This design was run with modified .lib files in place of the original ASAP7 PDK's. Gate delays, capacitances and power were changed (see the excerpt below), so these are not the results of the original ASAP7. The PDK's .lef, .gds and wire RC files are unchanged.

**config.mk**
```make
export PLATFORM = asap7
export DESIGN_NAME = mem_port_arbiter_flat
export DESIGN_NICKNAME = d
export VERILOG_FILES = /design/src/rtl/mem_port_arbiter_pkg.sv /design/src/rtl/mem_port_arbiter_if.sv /design/src/rtl/mem_port_arbiter_arb_select.sv /design/src/rtl/mem_port_arbiter.sv /design/src/flat_wrapper.sv
export SDC_FILE = /design/constraint.sdc
export NUM_CORES = 1
export LEC_CHECK = 0
export ABC_AREA = 1
export BUFFER_PORTS_ARGS = -buffer_cell BUFx4_ASAP7_75t_R
export CAP_MARGIN = 10
export CORE_MARGIN = 2.5
export CORE_UTILIZATION = 37
export CORNER = TC
export DETAILED_ROUTE_END_ITERATION = 10
export PLACE_DENSITY = 0.7
export REMOVE_ABC_BUFFERS = 1
export SKIP_CTS_REPAIR_TIMING = 1
export SLEW_MARGIN = 15
export SYNTH_ARGS = -nofsm -noshare
export SYNTH_HDL_FRONTEND = slang
export SYNTH_SLANG_ARGS = --single-unit
export TC_NLDM_LIB_FILES = /design/modified/asap7sc7p5t_AO_RVT_TT_nldm_211120.lib /design/modified/asap7sc7p5t_INVBUF_RVT_TT_nldm_220122.lib /design/modified/asap7sc7p5t_OA_RVT_TT_nldm_211120.lib /design/modified/asap7sc7p5t_SIMPLE_RVT_TT_nldm_211120.lib /design/modified/asap7sc7p5t_SEQ_RVT_TT_nldm_220123.lib
```
**constraint.sdc**
```tcl
# times in ps, capacitances in fF
create_clock -name clk -period 205 [get_ports clk]
set_input_delay 20.5 -clock clk [delete_from_list [all_inputs] [get_ports clk]]
set_output_delay 20.5 -clock clk [all_outputs]
set_load 1 [all_outputs]
```
**src/rtl/mem_port_arbiter_pkg.sv**
```systemverilog
// mem_port_arbiter_pkg: shared state/owner types for the memory port arbiter
package mem_port_arbiter_pkg;
    typedef enum logic [1:0] {ARB_IDLE, ARB_BUSY, ARB_DONE} e_arb_state;
    typedef enum logic {OWN_FETCH, OWN_DATA} e_arb_owner;
    localparam int WAIT_W = 3;
endpackage

```
**src/rtl/mem_port_arbiter_if.sv**
```systemverilog
// mem_port_arbiter_if: requester and RAM signals seen by the memory port arbiter
interface mem_port_arbiter_if #(parameter int AW = 8, parameter int DW = 8);
    logic          f_req;
    logic [AW-1:0] f_addr;
    logic          f_ack;
    logic [DW-1:0] f_rdata;
    logic          d_req;
    logic          d_we;
    logic [AW-1:0] d_addr;
    logic [DW-1:0] d_wdata;
    logic          d_ack;
    logic [DW-1:0] d_rdata;
    logic          mem_en;
    logic          mem_we;
    logic [AW-1:0] mem_addr;
    logic [DW-1:0] mem_wdata;
    logic [DW-1:0] mem_rdata;
    logic          busy;
    modport slave (
        input  f_req, f_addr, d_req, d_we, d_addr, d_wdata, mem_rdata,
        output f_ack, f_rdata, d_ack, d_rdata, mem_en, mem_we, mem_addr, mem_wdata, busy
    );
    modport master (
        output f_req, f_addr, d_req, d_we, d_addr, d_wdata, mem_rdata,
        input  f_ack, f_rdata, d_ack, d_rdata, mem_en, mem_we, mem_addr, mem_wdata, busy
    );
endinterface

```
**src/rtl/mem_port_arbiter_arb_select.sv**
```systemverilog
// arb_select: data-first grant with a streak limit that lets a waiting fetch through
module arb_select
    import mem_port_arbiter_pkg::*;
#(
    parameter int MAX_STREAK = 3,
    parameter int SW         = $clog2(MAX_STREAK + 1)
) (
    input  logic          f_req,
    input  logic          d_req,
    input  logic          f_mask,
    input  logic          d_mask,
    input  logic [SW-1:0] streak,
    output logic          grant_valid,
    output e_arb_owner    grant_owner
);
    logic f_live;
    logic d_live;
    always_comb begin
        f_live      = f_req && !f_mask;
        d_live      = d_req && !d_mask;
        grant_valid = f_live || d_live;
        grant_owner = (d_live && !(f_live && streak == SW'(MAX_STREAK))) ? OWN_DATA : OWN_FETCH;
    end
endmodule

```
**src/rtl/mem_port_arbiter.sv**
```systemverilog
// mem_port_arbiter: shares one sync RAM port between fetch and data with IDLE/BUSY/DONE sequencing
module mem_port_arbiter
    import mem_port_arbiter_pkg::*;
#(
    parameter int AW         = 8,
    parameter int DW         = 8,
    parameter int MEM_WAIT   = 1,
    parameter int MAX_STREAK = 3
) (
    input  logic               clk,
    input  logic               rst_n,
    mem_port_arbiter_if.slave  bus
);
    localparam int SW = $clog2(MAX_STREAK + 1);

    e_arb_state        state_q, state_d;
    e_arb_owner        owner_q, owner_d;
    logic [WAIT_W-1:0] wait_q, wait_d;
    logic [SW-1:0]     streak_q, streak_d;
    logic [AW-1:0]     addr_q, addr_d;
    logic              we_q, we_d;
    logic [DW-1:0]     wdata_q, wdata_d;
    logic [DW-1:0]     f_rdata_q, f_rdata_d;
    logic [DW-1:0]     d_rdata_q, d_rdata_d;
    logic              f_ack_q, f_ack_d;
    logic              d_ack_q, d_ack_d;
    logic              mem_en_q, mem_en_d;
    logic              mem_we_q, mem_we_d;
    logic              busy_q, busy_d;
    logic              grant_valid;
    e_arb_owner        grant_owner;
    logic              pick_data;

    // The just-acked owner is still lowering its req during DONE, so hide it.
    arb_select #(.MAX_STREAK(MAX_STREAK), .SW(SW)) u_sel (
        .f_req       (bus.f_req),
        .d_req       (bus.d_req),
        .f_mask      (f_ack_q),
        .d_mask      (d_ack_q),
        .streak      (streak_q),
        .grant_valid (grant_valid),
        .grant_owner (grant_owner)
    );

    assign pick_data = grant_owner == OWN_DATA;

    always_comb begin
        state_d   = state_q;
        owner_d   = owner_q;
        wait_d    = wait_q;
        streak_d  = streak_q;
        addr_d    = addr_q;
        we_d      = we_q;
        wdata_d   = wdata_q;
        f_rdata_d = f_ack_q ? bus.mem_rdata : f_rdata_q;
        d_rdata_d = (d_ack_q && !we_q) ? bus.mem_rdata : d_rdata_q;
        if (state_q == ARB_BUSY) begin
            if (wait_q != '0) wait_d = wait_q - WAIT_W'(1);
            else state_d = ARB_DONE;
        end else if (grant_valid) begin
            state_d  = ARB_BUSY;
            owner_d  = grant_owner;
            wait_d   = WAIT_W'(MEM_WAIT);
            addr_d   = pick_data ? bus.d_addr : bus.f_addr;
            we_d     = pick_data && bus.d_we;
            wdata_d  = pick_data ? bus.d_wdata : '0;
            streak_d = !(pick_data && bus.f_req && !f_ack_q) ? '0 :
                       streak_q == SW'(MAX_STREAK) ? streak_q : streak_q + SW'(1);
        end else begin
            state_d = ARB_IDLE;
        end
        mem_en_d = state_d == ARB_BUSY;
        mem_we_d = mem_en_d && we_d;
        busy_d   = state_d != ARB_IDLE;
        f_ack_d  = state_d == ARB_DONE && owner_d == OWN_FETCH;
        d_ack_d  = state_d == ARB_DONE && owner_d == OWN_DATA;
    end

    always_ff @(posedge clk or negedge rst_n) begin
        if (!rst_n) begin
            state_q   <= ARB_IDLE;
            owner_q   <= OWN_FETCH;
            wait_q    <= '0;
            streak_q  <= '0;
            addr_q    <= '0;
            we_q      <= 1'b0;
            wdata_q   <= '0;
            f_rdata_q <= '0;
            d_rdata_q <= '0;
            f_ack_q   <= 1'b0;
            d_ack_q   <= 1'b0;
            mem_en_q  <= 1'b0;
            mem_we_q  <= 1'b0;
            busy_q    <= 1'b0;
        end else begin
            state_q   <= state_d;
            owner_q   <= owner_d;
            wait_q    <= wait_d;
            streak_q  <= streak_d;
            addr_q    <= addr_d;
            we_q      <= we_d;
            wdata_q   <= wdata_d;
            f_rdata_q <= f_rdata_d;
            d_rdata_q <= d_rdata_d;
            f_ack_q   <= f_ack_d;
            d_ack_q   <= d_ack_d;
            mem_en_q  <= mem_en_d;
            mem_we_q  <= mem_we_d;
            busy_q    <= busy_d;
        end
    end

    assign bus.f_ack     = f_ack_q;
    assign bus.d_ack     = d_ack_q;
    assign bus.f_rdata   = f_ack_q ? bus.mem_rdata : f_rdata_q;
    assign bus.d_rdata   = (d_ack_q && !we_q) ? bus.mem_rdata : d_rdata_q;
    assign bus.mem_en    = mem_en_q;
    assign bus.mem_we    = mem_we_q;
    assign bus.mem_addr  = addr_q;
    assign bus.mem_wdata = wdata_q;
    assign bus.busy      = busy_q;
endmodule

```
**src/flat_wrapper.sv**
```systemverilog
// flat-port wrapper written by rule: the top's interface ports become plain ports
module mem_port_arbiter_flat import mem_port_arbiter_pkg::*;
#(
    parameter int AW         = 8,
    parameter int DW         = 8,
    parameter int MEM_WAIT   = 1,
    parameter int MAX_STREAK = 3
)
  (clk, rst_n, bus_f_req, bus_f_addr, bus_d_req, bus_d_we, bus_d_addr, bus_d_wdata, bus_mem_rdata, bus_f_ack, bus_f_rdata, bus_d_ack, bus_d_rdata, bus_mem_en, bus_mem_we, bus_mem_addr, bus_mem_wdata, bus_busy);
  mem_port_arbiter_if #(.AW(AW), .DW(DW)) bus_i ();
  input  logic clk;
  input  logic rst_n;
  input wire logic [$bits(bus_i.f_req)-1:0] bus_f_req;
  input wire logic [$bits(bus_i.f_addr)-1:0] bus_f_addr;
  input wire logic [$bits(bus_i.d_req)-1:0] bus_d_req;
  input wire logic [$bits(bus_i.d_we)-1:0] bus_d_we;
  input wire logic [$bits(bus_i.d_addr)-1:0] bus_d_addr;
  input wire logic [$bits(bus_i.d_wdata)-1:0] bus_d_wdata;
  input wire logic [$bits(bus_i.mem_rdata)-1:0] bus_mem_rdata;
  output wire logic [$bits(bus_i.f_ack)-1:0] bus_f_ack;
  output wire logic [$bits(bus_i.f_rdata)-1:0] bus_f_rdata;
  output wire logic [$bits(bus_i.d_ack)-1:0] bus_d_ack;
  output wire logic [$bits(bus_i.d_rdata)-1:0] bus_d_rdata;
  output wire logic [$bits(bus_i.mem_en)-1:0] bus_mem_en;
  output wire logic [$bits(bus_i.mem_we)-1:0] bus_mem_we;
  output wire logic [$bits(bus_i.mem_addr)-1:0] bus_mem_addr;
  output wire logic [$bits(bus_i.mem_wdata)-1:0] bus_mem_wdata;
  output wire logic [$bits(bus_i.busy)-1:0] bus_busy;
  assign bus_i.f_req = bus_f_req;
  assign bus_i.f_addr = bus_f_addr;
  assign bus_i.d_req = bus_d_req;
  assign bus_i.d_we = bus_d_we;
  assign bus_i.d_addr = bus_d_addr;
  assign bus_i.d_wdata = bus_d_wdata;
  assign bus_i.mem_rdata = bus_mem_rdata;
  assign bus_f_ack = bus_i.f_ack;
  assign bus_f_rdata = bus_i.f_rdata;
  assign bus_d_ack = bus_i.d_ack;
  assign bus_d_rdata = bus_i.d_rdata;
  assign bus_mem_en = bus_i.mem_en;
  assign bus_mem_we = bus_i.mem_we;
  assign bus_mem_addr = bus_i.mem_addr;
  assign bus_mem_wdata = bus_i.mem_wdata;
  assign bus_busy = bus_i.busy;
  mem_port_arbiter #(.AW(AW), .DW(DW), .MEM_WAIT(MEM_WAIT), .MAX_STREAK(MAX_STREAK)) u_core (.clk(clk), .rst_n(rst_n), .bus(bus_i));
endmodule
```
**asap7_excerpts/config.mk**
```make
# Excerpt of asap7/config.mk
# The design's config.mk overrides what is set with ?=.
export DONT_USE_CELLS          = *x1p*_ASAP7* *xp*_ASAP7*
export DONT_USE_CELLS          += SDF* ICG*
export PLACE_DENSITY ?= 0.60
export MIN_ROUTING_LAYER       ?= M2
export MIN_CLK_ROUTING_LAYER   ?= M4
export MAX_ROUTING_LAYER       ?= M7
```
**asap7_excerpts/tech.lef**
```lef
# Excerpt of asap7/lef/asap7_tech_1x_201209.lef
LAYER M1
  TYPE ROUTING ;
  DIRECTION VERTICAL ;
  PITCH 0.036 ;
  WIDTH 0.018 ;
END M1
LAYER M2
  TYPE ROUTING ;
  DIRECTION HORIZONTAL ;
  WIDTH 0.018 ;
  PITCH 0.045 0.036 ;
END M2
LAYER M3
  TYPE ROUTING ;
  DIRECTION VERTICAL ;
  PITCH 0.036 ;
  WIDTH 0.018 ;
END M3
LAYER M4
  TYPE ROUTING ;
  DIRECTION HORIZONTAL ;
  PITCH 0.048 ;
  WIDTH 0.024 ;
END M4
LAYER M5
  TYPE ROUTING ;
  DIRECTION VERTICAL ;
  PITCH 0.048 ;
  WIDTH 0.024 ;
END M5
LAYER M6
  TYPE ROUTING ;
  DIRECTION HORIZONTAL ;
  PITCH 0.064 ;
  WIDTH 0.032 ;
END M6
LAYER M7
  TYPE ROUTING ;
  DIRECTION VERTICAL ;
  PITCH 0.064 ;
  WIDTH 0.032 ;
  TYPE ROUTING ;
  DIRECTION VERTICAL ;
END M7
# Excerpt of asap7/lef/asap7sc7p5t_28_R_1x_220121a.lef
SITE asap7sc7p5t
  CLASS CORE ;
  SIZE 0.054 BY 0.270 ;
END asap7sc7p5t
```
**asap7_excerpts/setRC.tcl**
```tcl
# Excerpt of asap7/setRC.tcl
# kohm/um and fF/um, for estimates until the routed wires are extracted.
set_layer_rc -layer M2 -resistance 4.62311E-02 -capacitance 1.84542E-01
set_layer_rc -layer M3 -resistance 3.63251E-02 -capacitance 1.53955E-01
set_layer_rc -layer M4 -resistance 2.03083E-02 -capacitance 1.89434E-01
set_layer_rc -layer M5 -resistance 1.93005E-02 -capacitance 1.71593E-01
set_layer_rc -layer M6 -resistance 1.18619E-02 -capacitance 1.76146E-01
set_layer_rc -layer M7 -resistance 1.25311E-02 -capacitance 1.47030E-01
set_wire_rc -signal -resistance 3.23151E-02 -capacitance 1.73323E-01
set_wire_rc -clock -resistance 5.13971E-02 -capacitance 1.44549E-01
```
**asap7_excerpts/modified/cells.lib**
```liberty
/* modified .lib: these are not the original PDK's values */
/* Excerpt of the modified library that the flow read. It holds, for a selection of cell families,
   the type with the most total area after synthesis. It also covers part of the worst setup path
   after synthesis. Delay tables are given for some arcs of that path, cut to the rows and columns
   near its slews and loads. The other tables are samples, cut to their first index points. Units
   and nominal conditions, the same in each file, are given once. Everything else is left out. */
/* /design/modified/asap7sc7p5t_AO_RVT_TT_nldm_211120.lib (modified) */
library (asap7sc7p5t_AO_RVT_TT_nldm_211120) {
  delay_model : table_lookup;
  capacitive_load_unit (1,ff);
  leakage_power_unit : "1pW";
  time_unit : "1ps";
  voltage_unit : "1V";
  nom_voltage : 0.7;
  lu_table_template (delay_template_7x7_x1) {
    variable_1 : input_net_transition;
    variable_2 : total_output_net_capacitance;
  }
  power_lut_template (power_template_7x7_x1) {
    variable_1 : input_transition_time;
    variable_2 : total_output_net_capacitance;
  }
  cell (AOI21x1_ASAP7_75t_R) {
    area : 0.11664;
    leakage_power () {
      value : 266.614;
    }
    pin (Y) {
      direction : output;
      function : "(!A1 * !B) + (!A2 * !B)";
      timing () {
        related_pin : "A2";
        timing_sense : negative_unate;
        timing_type : combinational;
        cell_rise (delay_template_7x7_x1) {
          index_1 ("10, 20");
          index_2 ("0.36, 0.72");
          values ( \
            "6.83735, 7.78855", \
            "8.3543, 9.45792" \
          );
        }
      }
      internal_power () {
        related_pin : "B";
        when : "(!A1 * !A2)";
        rise_power (power_template_7x7_x1) {
          index_1 ("5, 10");
          index_2 ("0.36, 0.72, 1.44");
          values ( \
            "0.25873, 0.262756, 0.267668", \
            "0.25287, 0.257877, 0.262407" \
          );
        }
      }
    }
    pin (A1) {
      direction : input;
      capacitance : 1.07914;
    }
    pin (A2) {
      direction : input;
      capacitance : 0.93439;
    }
    pin (B) {
      direction : input;
      capacitance : 1.10034;
    }
  }
}
/* /design/modified/asap7sc7p5t_INVBUF_RVT_TT_nldm_220122.lib (modified) */
library (asap7sc7p5t_INVBUF_RVT_TT_nldm_211120) {
  lu_table_template (delay_template_7x7_x1) {
    variable_1 : input_net_transition;
    variable_2 : total_output_net_capacitance;
  }
  cell (BUFx6f_ASAP7_75t_R) {
    area : 0.1458;
    leakage_power () {
      value : 998.624;
    }
    pin (Y) {
      direction : output;
      function : "A";
      timing () {
        related_pin : "A";
        timing_sense : positive_unate;
        timing_type : combinational;
        cell_fall (delay_template_7x7_x1) {
          index_1 ("10, 20");
          index_2 ("5.76, 11.52, 23.04");
          values ( \
            "22.7273, 27.0221, 34.6846", \
            "26.7659, 31.0612, 38.7055" \
          );
        }
      }
    }
    pin (A) {
      direction : input;
      capacitance : 1.31113;
    }
  }
  cell (INVx1_ASAP7_75t_R) {
    area : 0.04374;
    leakage_power () {
      value : 81.8541;
    }
    pin (Y) {
      direction : output;
      function : "!A";
    }
    pin (A) {
      direction : input;
      capacitance : 0.781109;
    }
  }
  cell (INVx2_ASAP7_75t_R) {
    area : 0.05832;
    pin (Y) {
      direction : output;
      function : "!A";
      timing () {
        related_pin : "A";
        timing_sense : negative_unate;
        timing_type : combinational;
        cell_rise (delay_template_7x7_x1) {
          index_1 ("5, 10, 20, 40");
          index_2 ("5.76, 11.52");
          values ( \
            "16.5731, 28.9487", \
            "18.4655, 30.9253", \
            "22.6507, 35.0031", \
            "30.3142, 43.1642" \
          );
        }
      }
    }
    pin (A) {
      direction : input;
      capacitance : 1.50294;
    }
  }
}
/* /design/modified/asap7sc7p5t_OA_RVT_TT_nldm_211120.lib (modified) */
library (asap7sc7p5t_OA_RVT_TT_nldm_211120) {
  lu_table_template (delay_template_7x7_x1) {
    variable_1 : input_net_transition;
    variable_2 : total_output_net_capacitance;
  }
  cell (OA21x2_ASAP7_75t_R) {
    area : 0.10206;
    leakage_power () {
      value : 232.947;
    }
    pin (Y) {
      direction : output;
      function : "(A1 * B) + (A2 * B)";
      timing () {
        related_pin : "A1";
        timing_sense : positive_unate;
        timing_type : combinational;
        cell_rise (delay_template_7x7_x1) {
          index_1 ("5, 10");
          index_2 ("1.44, 2.88, 5.76");
          values ( \
            "15.7762, 18.5345, 23.3221", \
            "16.9137, 19.6702, 24.4518" \
          );
        }
      }
    }
    pin (A1) {
      direction : input;
      capacitance : 0.621246;
    }
    pin (A2) {
      direction : input;
      capacitance : 0.655078;
    }
    pin (B) {
      direction : input;
      capacitance : 0.641372;
    }
  }
}
/* /design/modified/asap7sc7p5t_SIMPLE_RVT_TT_nldm_211120.lib (modified) */
library (asap7sc7p5t_SIMPLE_RVT_TT_nldm_211120) {
  lu_table_template (delay_template_7x7_x1) {
    variable_1 : input_net_transition;
    variable_2 : total_output_net_capacitance;
  }
  power_lut_template (power_template_7x7_x1) {
    variable_1 : input_transition_time;
    variable_2 : total_output_net_capacitance;
  }
  cell (AND2x2_ASAP7_75t_R) {
    area : 0.08748;
    leakage_power () {
      value : 350.499;
    }
    pin (Y) {
      direction : output;
      function : "(A * B)";
      timing () {
        related_pin : "A";
        timing_sense : positive_unate;
        timing_type : combinational;
        cell_rise (delay_template_7x7_x1) {
          index_1 ("5, 10");
          index_2 ("1.44, 2.88, 5.76");
          values ( \
            "19.4254, 23.0074, 29.2308", \
            "20.6363, 24.2075, 30.4549" \
          );
        }
      }
    }
    pin (A) {
      direction : input;
      capacitance : 0.579991;
    }
    pin (B) {
      direction : input;
      capacitance : 0.631586;
    }
  }
  cell (NAND2x1_ASAP7_75t_R) {
    area : 0.08748;
    leakage_power () {
      value : 190.682;
    }
    pin (Y) {
      direction : output;
      function : "(!A) + (!B)";
      internal_power () {
        related_pin : "B";
        rise_power (power_template_7x7_x1) {
          index_1 ("5, 10, 20");
          index_2 ("0.72, 1.44, 2.88");
          values ( \
            "0.160933, 0.167335, 0.17252", \
            "0.154602, 0.159617, 0.165419", \
            "0.148338, 0.152155, 0.157936" \
          );
        }
      }
    }
    pin (A) {
      direction : input;
      capacitance : 0.871361;
    }
    pin (B) {
      direction : input;
      capacitance : 0.871491;
    }
  }
  cell (NAND2x2_ASAP7_75t_R) {
    area : 0.1458;
    pin (Y) {
      direction : output;
      function : "(!A) + (!B)";
      timing () {
        related_pin : "B";
        timing_sense : negative_unate;
        timing_type : combinational;
        cell_rise (delay_template_7x7_x1) {
          index_1 ("40, 80");
          index_2 ("1.44, 2.88, 5.76, 11.52");
          values ( \
            "20.1435, 25.364, 33.692, 47.0532", \
            "27.3589, 34.6055, 45.8186, 62.7231" \
          );
        }
      }
    }
    pin (A) {
      direction : input;
      capacitance : 1.6914;
    }
    pin (B) {
      direction : input;
      capacitance : 1.79478;
    }
  }
  cell (NOR2x1_ASAP7_75t_R) {
    area : 0.08748;
    leakage_power () {
      value : 159.202;
    }
    pin (Y) {
      direction : output;
      function : "(!A * !B)";
      timing () {
        related_pin : "A";
        timing_sense : negative_unate;
        timing_type : combinational;
        cell_rise (delay_template_7x7_x1) {
          index_1 ("5, 10");
          index_2 ("0.72, 1.44");
          values ( \
            "6.83716, 8.90402", \
            "7.94484, 10.028" \
          );
        }
      }
    }
    pin (A) {
      direction : input;
      capacitance : 1.07146;
    }
    pin (B) {
      direction : input;
      capacitance : 1.08838;
    }
  }
  cell (TIEHIx1_ASAP7_75t_R) {
    area : 0.04374;
    leakage_power () {
      value : 2.48144;
    }
    pin (H) {
      direction : output;
      function : "1";
    }
  }
}
/* /design/modified/asap7sc7p5t_SEQ_RVT_TT_nldm_220123.lib (modified) */
library (asap7sc7p5t_SEQ_RVT_TT_nldm_220123) {
  lu_table_template (delay_template_7x7) {
    variable_1 : input_net_transition;
    variable_2 : total_output_net_capacitance;
  }
  power_lut_template (passive_power_template_7x1) {
    variable_1 : input_transition_time;
  }
  cell (DFFASRHQNx1_ASAP7_75t_R) {
    area : 0.37908;
    leakage_power () {
      value : 473.23;
    }
    pin (QN) {
      direction : output;
      function : "IQN";
      timing () {
        related_pin : "CLK";
        timing_sense : non_unate;
        timing_type : rising_edge;
        cell_fall (delay_template_7x7) {
          index_1 ("5, 10, 20");
          index_2 ("1.44, 2.88, 5.76, 11.52");
          values ( \
            "60.4583, 69.9047, 83.8711, 106.35", \
            "62.2522, 71.7032, 85.6695, 108.154", \
            "65.7456, 75.1984, 89.1672, 111.653" \
          );
        }
      }
    }
    pin (CLK) {
      direction : input;
      capacitance : 0.435125;
      internal_power () {
        when : "(!D * !RESETN * !SETN * !QN)";
        rise_power (passive_power_template_7x1) {
          index_1 ("5, 10");
          values ( \
            "0.269684, 0.266749" \
          );
        }
      }
    }
    pin (D) {
      direction : input;
      capacitance : 0.527978;
    }
    pin (RESETN) {
      direction : input;
      capacitance : 0.695403;
    }
    pin (SETN) {
      direction : input;
      capacitance : 1.01468;
    }
    ff (IQN,IQNN) {
      clear : "!SETN";
      clocked_on : "CLK";
      next_state : "!D";
      preset : "!RESETN";
    }
  }
}
```
Results with the modified .lib:
**Use of the excerpt's cells after synthesis**

Instances and area:

| cell | count | area (um2) |
|---|---|---|
| DFFASRHQNx1 | 45 | 17.059 |
| AOI21x1 | 30 | 3.499 |
| NAND2x1 | 35 | 3.062 |
| NOR2x1 | 30 | 2.624 |
| INVx1 | 25 | 1.094 |
| OA21x2 | 9 | 0.919 |
| BUFx6f | 4 | 0.583 |
| NAND2x2 | 2 | 0.292 |
| AND2x2 | 3 | 0.262 |
| INVx2 | 3 | 0.175 |
| TIEHIx1 | 1 | 0.044 |
| types not in the excerpt (11) | 26 | 2.960 |
| all cells | 213 | 32.572 |

**Cell delays on the worst setup path before layout**

OpenSTA, ideal clock, no wires.

- Path type: reg2reg
- Launch clock arrival: 0.0 ps

Arc by arc:

| cell | arc | edge in and out | input slew (ps) | fanout | output load (fF) | arc delay (ps) | output arrival (ps) |
|---|---|---|---|---|---|---|---|
| DFFASRHQNx1 | CLK->QN | rise->fall | 0.0 | 3 | 5.11 | 78.9 | 78.9 |
| NAND2x2 | B->Y | fall->rise | 54.4 | 3 | 3.05 | 29.2 | 108.2 |
| AOI21x1 | B->Y | rise->fall | 32.0 | 1 | 1.31 | 10.3 | 118.5 |
| BUFx6f | A->Y | fall->fall | 11.5 | 10 | 11.03 | 27.3 | 145.7 |
| INVx2 | A->Y | fall->rise | 19.6 | 8 | 7.48 | 26.2 | 171.9 |
| AOI21x1 | A2->Y | rise->fall | 38.8 | 1 | 0.93 | 9.7 | 181.6 |
| AOI21x1 | A2->Y | fall->rise | 10.8 | 1 | 0.53 | 7.4 | 189.0 |

- Arrival time: 189.0 ps
- Required time: 185.4 ps
- Path slack: -3.6 ps

Results with the modified .lib:
==> flow_metrics.tcl <==
set metrics [dict create \
    status "finished, violations left" \
    violations "setup timing" \
    setup_ws_ps -83.7 \
    fin_cells 514 \
    nFillCells 398 \
    fin_crit_ps 289 \
    ys_seq_area_share_pct 52.4 \
    antenna_left 0 \
    htreeDepth 2 \
    first_global_vias 2139 \
    die_h_microns 14.4 \
    clockPowerShare_pct 7.5 \
    fmax_mhz 3460 \
    synthDistinctLibCells 22 \
    track_usage_pct 4.22 \
    power_density_nw_per_um2 30100 \
    nets 482 \
    rsz0062_at_grt "true" \
    diodes 0 \
    power_frac_comb_pct 62.4 \
    post-place-ws_ps -21.1 \
    p_int_w 0.000998 \
    post-place-cells 404 \
    layout-drive-gt1-share_pct 52.2 \
    grt_pass1_wl_microns 1130 \
    coreArea_sq_um 85.8 \
    drc 0 \
    p_sw_w 0.000670 \
    clk_pin_slew_worst_paths_ps 48 \
    synth_top_area_share_pct 52.4 \
    hold_path.class "input pin to flop" \
    vias 2742 \
    vdd_ir_drop_max_mv 8.36 \
    wl_per_cell_microns 1.81 \
    worstPathMaxFanout 8 \
    viasPerCell 5.33 \
    hpwlAfterDp_microns 590 \
    area_growth_pct 70.1 \
    root_buffer "BUFx2" \
    slew_viol_final 0 \
    switching_share_pct 40.2 \
    crit_slowest_cell "DFFASRHQNx1" \
    path_cells "INVx3 -> NAND2x2 -> NAND2x1 -> OA21x2 -> BUFx6f" \
    crit_path_end_kind "output port" \
    synthCells 213 \
    die-area_sq_um 207 \
    start_util_pct 38.0 \
    clock_sinks 45 \
    yosys_warnings 1 \
    postLayoutCoreUtil_pct 64.6 \
    wl_microns 930 \
    syn_area_per_cell_sq_um 0.153 \
    slew_headroom_pct 33.4 \
    synth_area_leaders "DFFASRHQNx1 (52%), AOI21x1 (11%), NAND2x1 (9.4%)" \
    tightest_slew_ps 213 \
    hold_viol 0 \
    cts_buffer_depth 2 \
    globalplace.congestion 0.511 \
    first_pass_iters 4 \
    critPathMaxStageDelay_ps 87 \
    drv_cap 0 \
    drt_iter0_markers 65 \
    path_class "flop to output port" \
    finClkSkew_ps 7.53 \
    grt_max_degree 46 \
    placementRows 34 \
    die_w_microns 14.4 \
    syn_area_sq_um 32.6 \
    period_share_pct 141 \
    setup-violations-final 41 \
    port_buffers 73 \
    worstPathArrival_ps 268 \
    p_leak_nw 91.5 \
    ys_seq_elements 45 \
    netlist.top_cell.by_area "DFFASRHQNx1" \
    overflow 0 \
    cts_tree "built" \
    cp.required_ps 185 \
    cts_buffers 5 \
    critPathLaunchType "flop" \
    seqPwrFrac_pct 30.1 \
    p_total_w 0.00167 \
    clkLatencyLatePin_ps 65 \
    io_pins 74 \
]
-- Yosys cell counts --
master and count:
BUFx12f 1, DFFASRHQNx1 45, INVx3 1, TIEHIx1 1
OA21x2 9, BUFx3 2, NAND2x1 35, NOR2x2 1
INVx1 25, AO21x1 9, BUFx4f 1, OAI21x1 4
AO22x2 1, AND2x2 3, BUFx6f 4, AOI21x1 30
AND3x1 2, INVx2 3, AOI22x1 2, NAND2x2 2
NOR2x1 30, NOR3x1 2
-- cell type report --
cell class                 instances  area, sq um  share of cell area (%)
clock buffer                       8        0.729                    1.32
tap                               68         1.98                    3.58
timing repair buffer             188         18.3                    33.0
sequential                        45         17.1                    30.8
inverter                          29         1.36                    2.45
tie                               45         1.97                    3.55
multi-input combinational        131         14.0                    25.3
-- metrics by stage --
step           TNS (ps)  hold slack [ps]  area (sq um)
3_5_place_dp       -402             49.1          44.3
5_1_grt           -2206             5.36          55.4
3_3_place_gp       -330             48.7          44.3
4_1_cts           -2000            -31.5          45.0
6_report          -1893             8.36          55.4
2_1_floorplan      -370            -1.51          33.4
-- path summary, 6_finish.rpt --
check,start,slack [ps],depth (start not counted),endpoint
worst min-delay path,bus_d_we,8,5,u_core.bus.mem_we$_DFF_PN0_
max in group asynchronous,rst_n,84,5,u_core.bus.mem_wdata[2]$_DFFE_PN0P_
worst max register to register,u_core.bus.d_ack$_DFF_PN0_,-38,6,u_core.bus.mem_addr[4]$_DFFE_PN0P_
worst min register to register,u_core.streak_q[1]$_DFFE_PN0P_,55,1,u_core.streak_q[1]$_DFFE_PN0P_
worst max-delay path,u_core.bus.d_ack$_DFF_PN0_,-84,5,bus_d_rdata[4]
min in group asynchronous,rst_n,21,5,u_core.bus.mem_wdata[5]$_DFFE_PN0P_
-- cells in the final DEF, fill, tap and decap left out, types with 16 or more instances in the layout --
cell and count:
AOI21x1 30, BUFx2 78, BUFx3 29, BUFx4 39, BUFx4f 16, BUFx6f 34, DFFASRHQNx1 45, INVx1 25
NAND2x1 20, NAND2x2 18, NOR2x1 30, TIEHIx1 45
-- sequential cells by signal, summed over array words and instances, names as in the netlist --
register	flops
u_core.streak_q	2
u_core.owner_q	1
u_core.f_rdata_q	8
u_core.bus.d_ack	1
u_core.bus.mem_addr	8
u_core.bus.mem_wdata	8
u_core.we_q	1
u_core.bus.f_ack	1
u_core.state_q	2
u_core.wait_q	3
u_core.bus.mem_we	1
u_core.d_rdata_q	8
u_core.bus.busy	1
-- logic make-up after synthesis --
group,Yosys count,share of synthesized area (%)
other,1,0.134
AO/OA/AOI/OAI,55,18.8
AND/OR/NAND/NOR,75,21.1
flip-flops,45,52.4
buffers and inverters,37,7.61
-- metal layers --
| layer | vias up | routed length (microns) | GRT usage, % |
|---|---|---|---|
| M7 | - | 0 | 0 |
| M6 | 0 | 0 | 0 |
| M5 | 0 | 22 | 0.995 |
| M4 | 26 | 142 | 4.06 |
| M3 | 157 | 448 | 6.66 |
| M2 | 1477 | 317 | 9.34 |
| M1 | 1082 | - | - |
-- power groups by stage --
stage	registers, W	logic (W)	clock network (W)
3_3_place_gp	0.000511	0.000798	0
2_1_floorplan	0.000506	0.000489	0
4_1_cts	0.000501	0.000808	0.000128
5_1_grt	0.000508	0.00110	0.000134
3_5_place_dp	0.000511	0.000805	0
6_report	0.000502	0.00104	0.000125
-- critical path: cells and delay by family, from the launching register on --
kind	cells	cell delay, ps
flip-flops	1	87
AND/OR/NAND/NOR	2	52
buffers and inverters	2	40
AO/OA/AOI/OAI	1	21
Power figures use the tool's default switching activity.
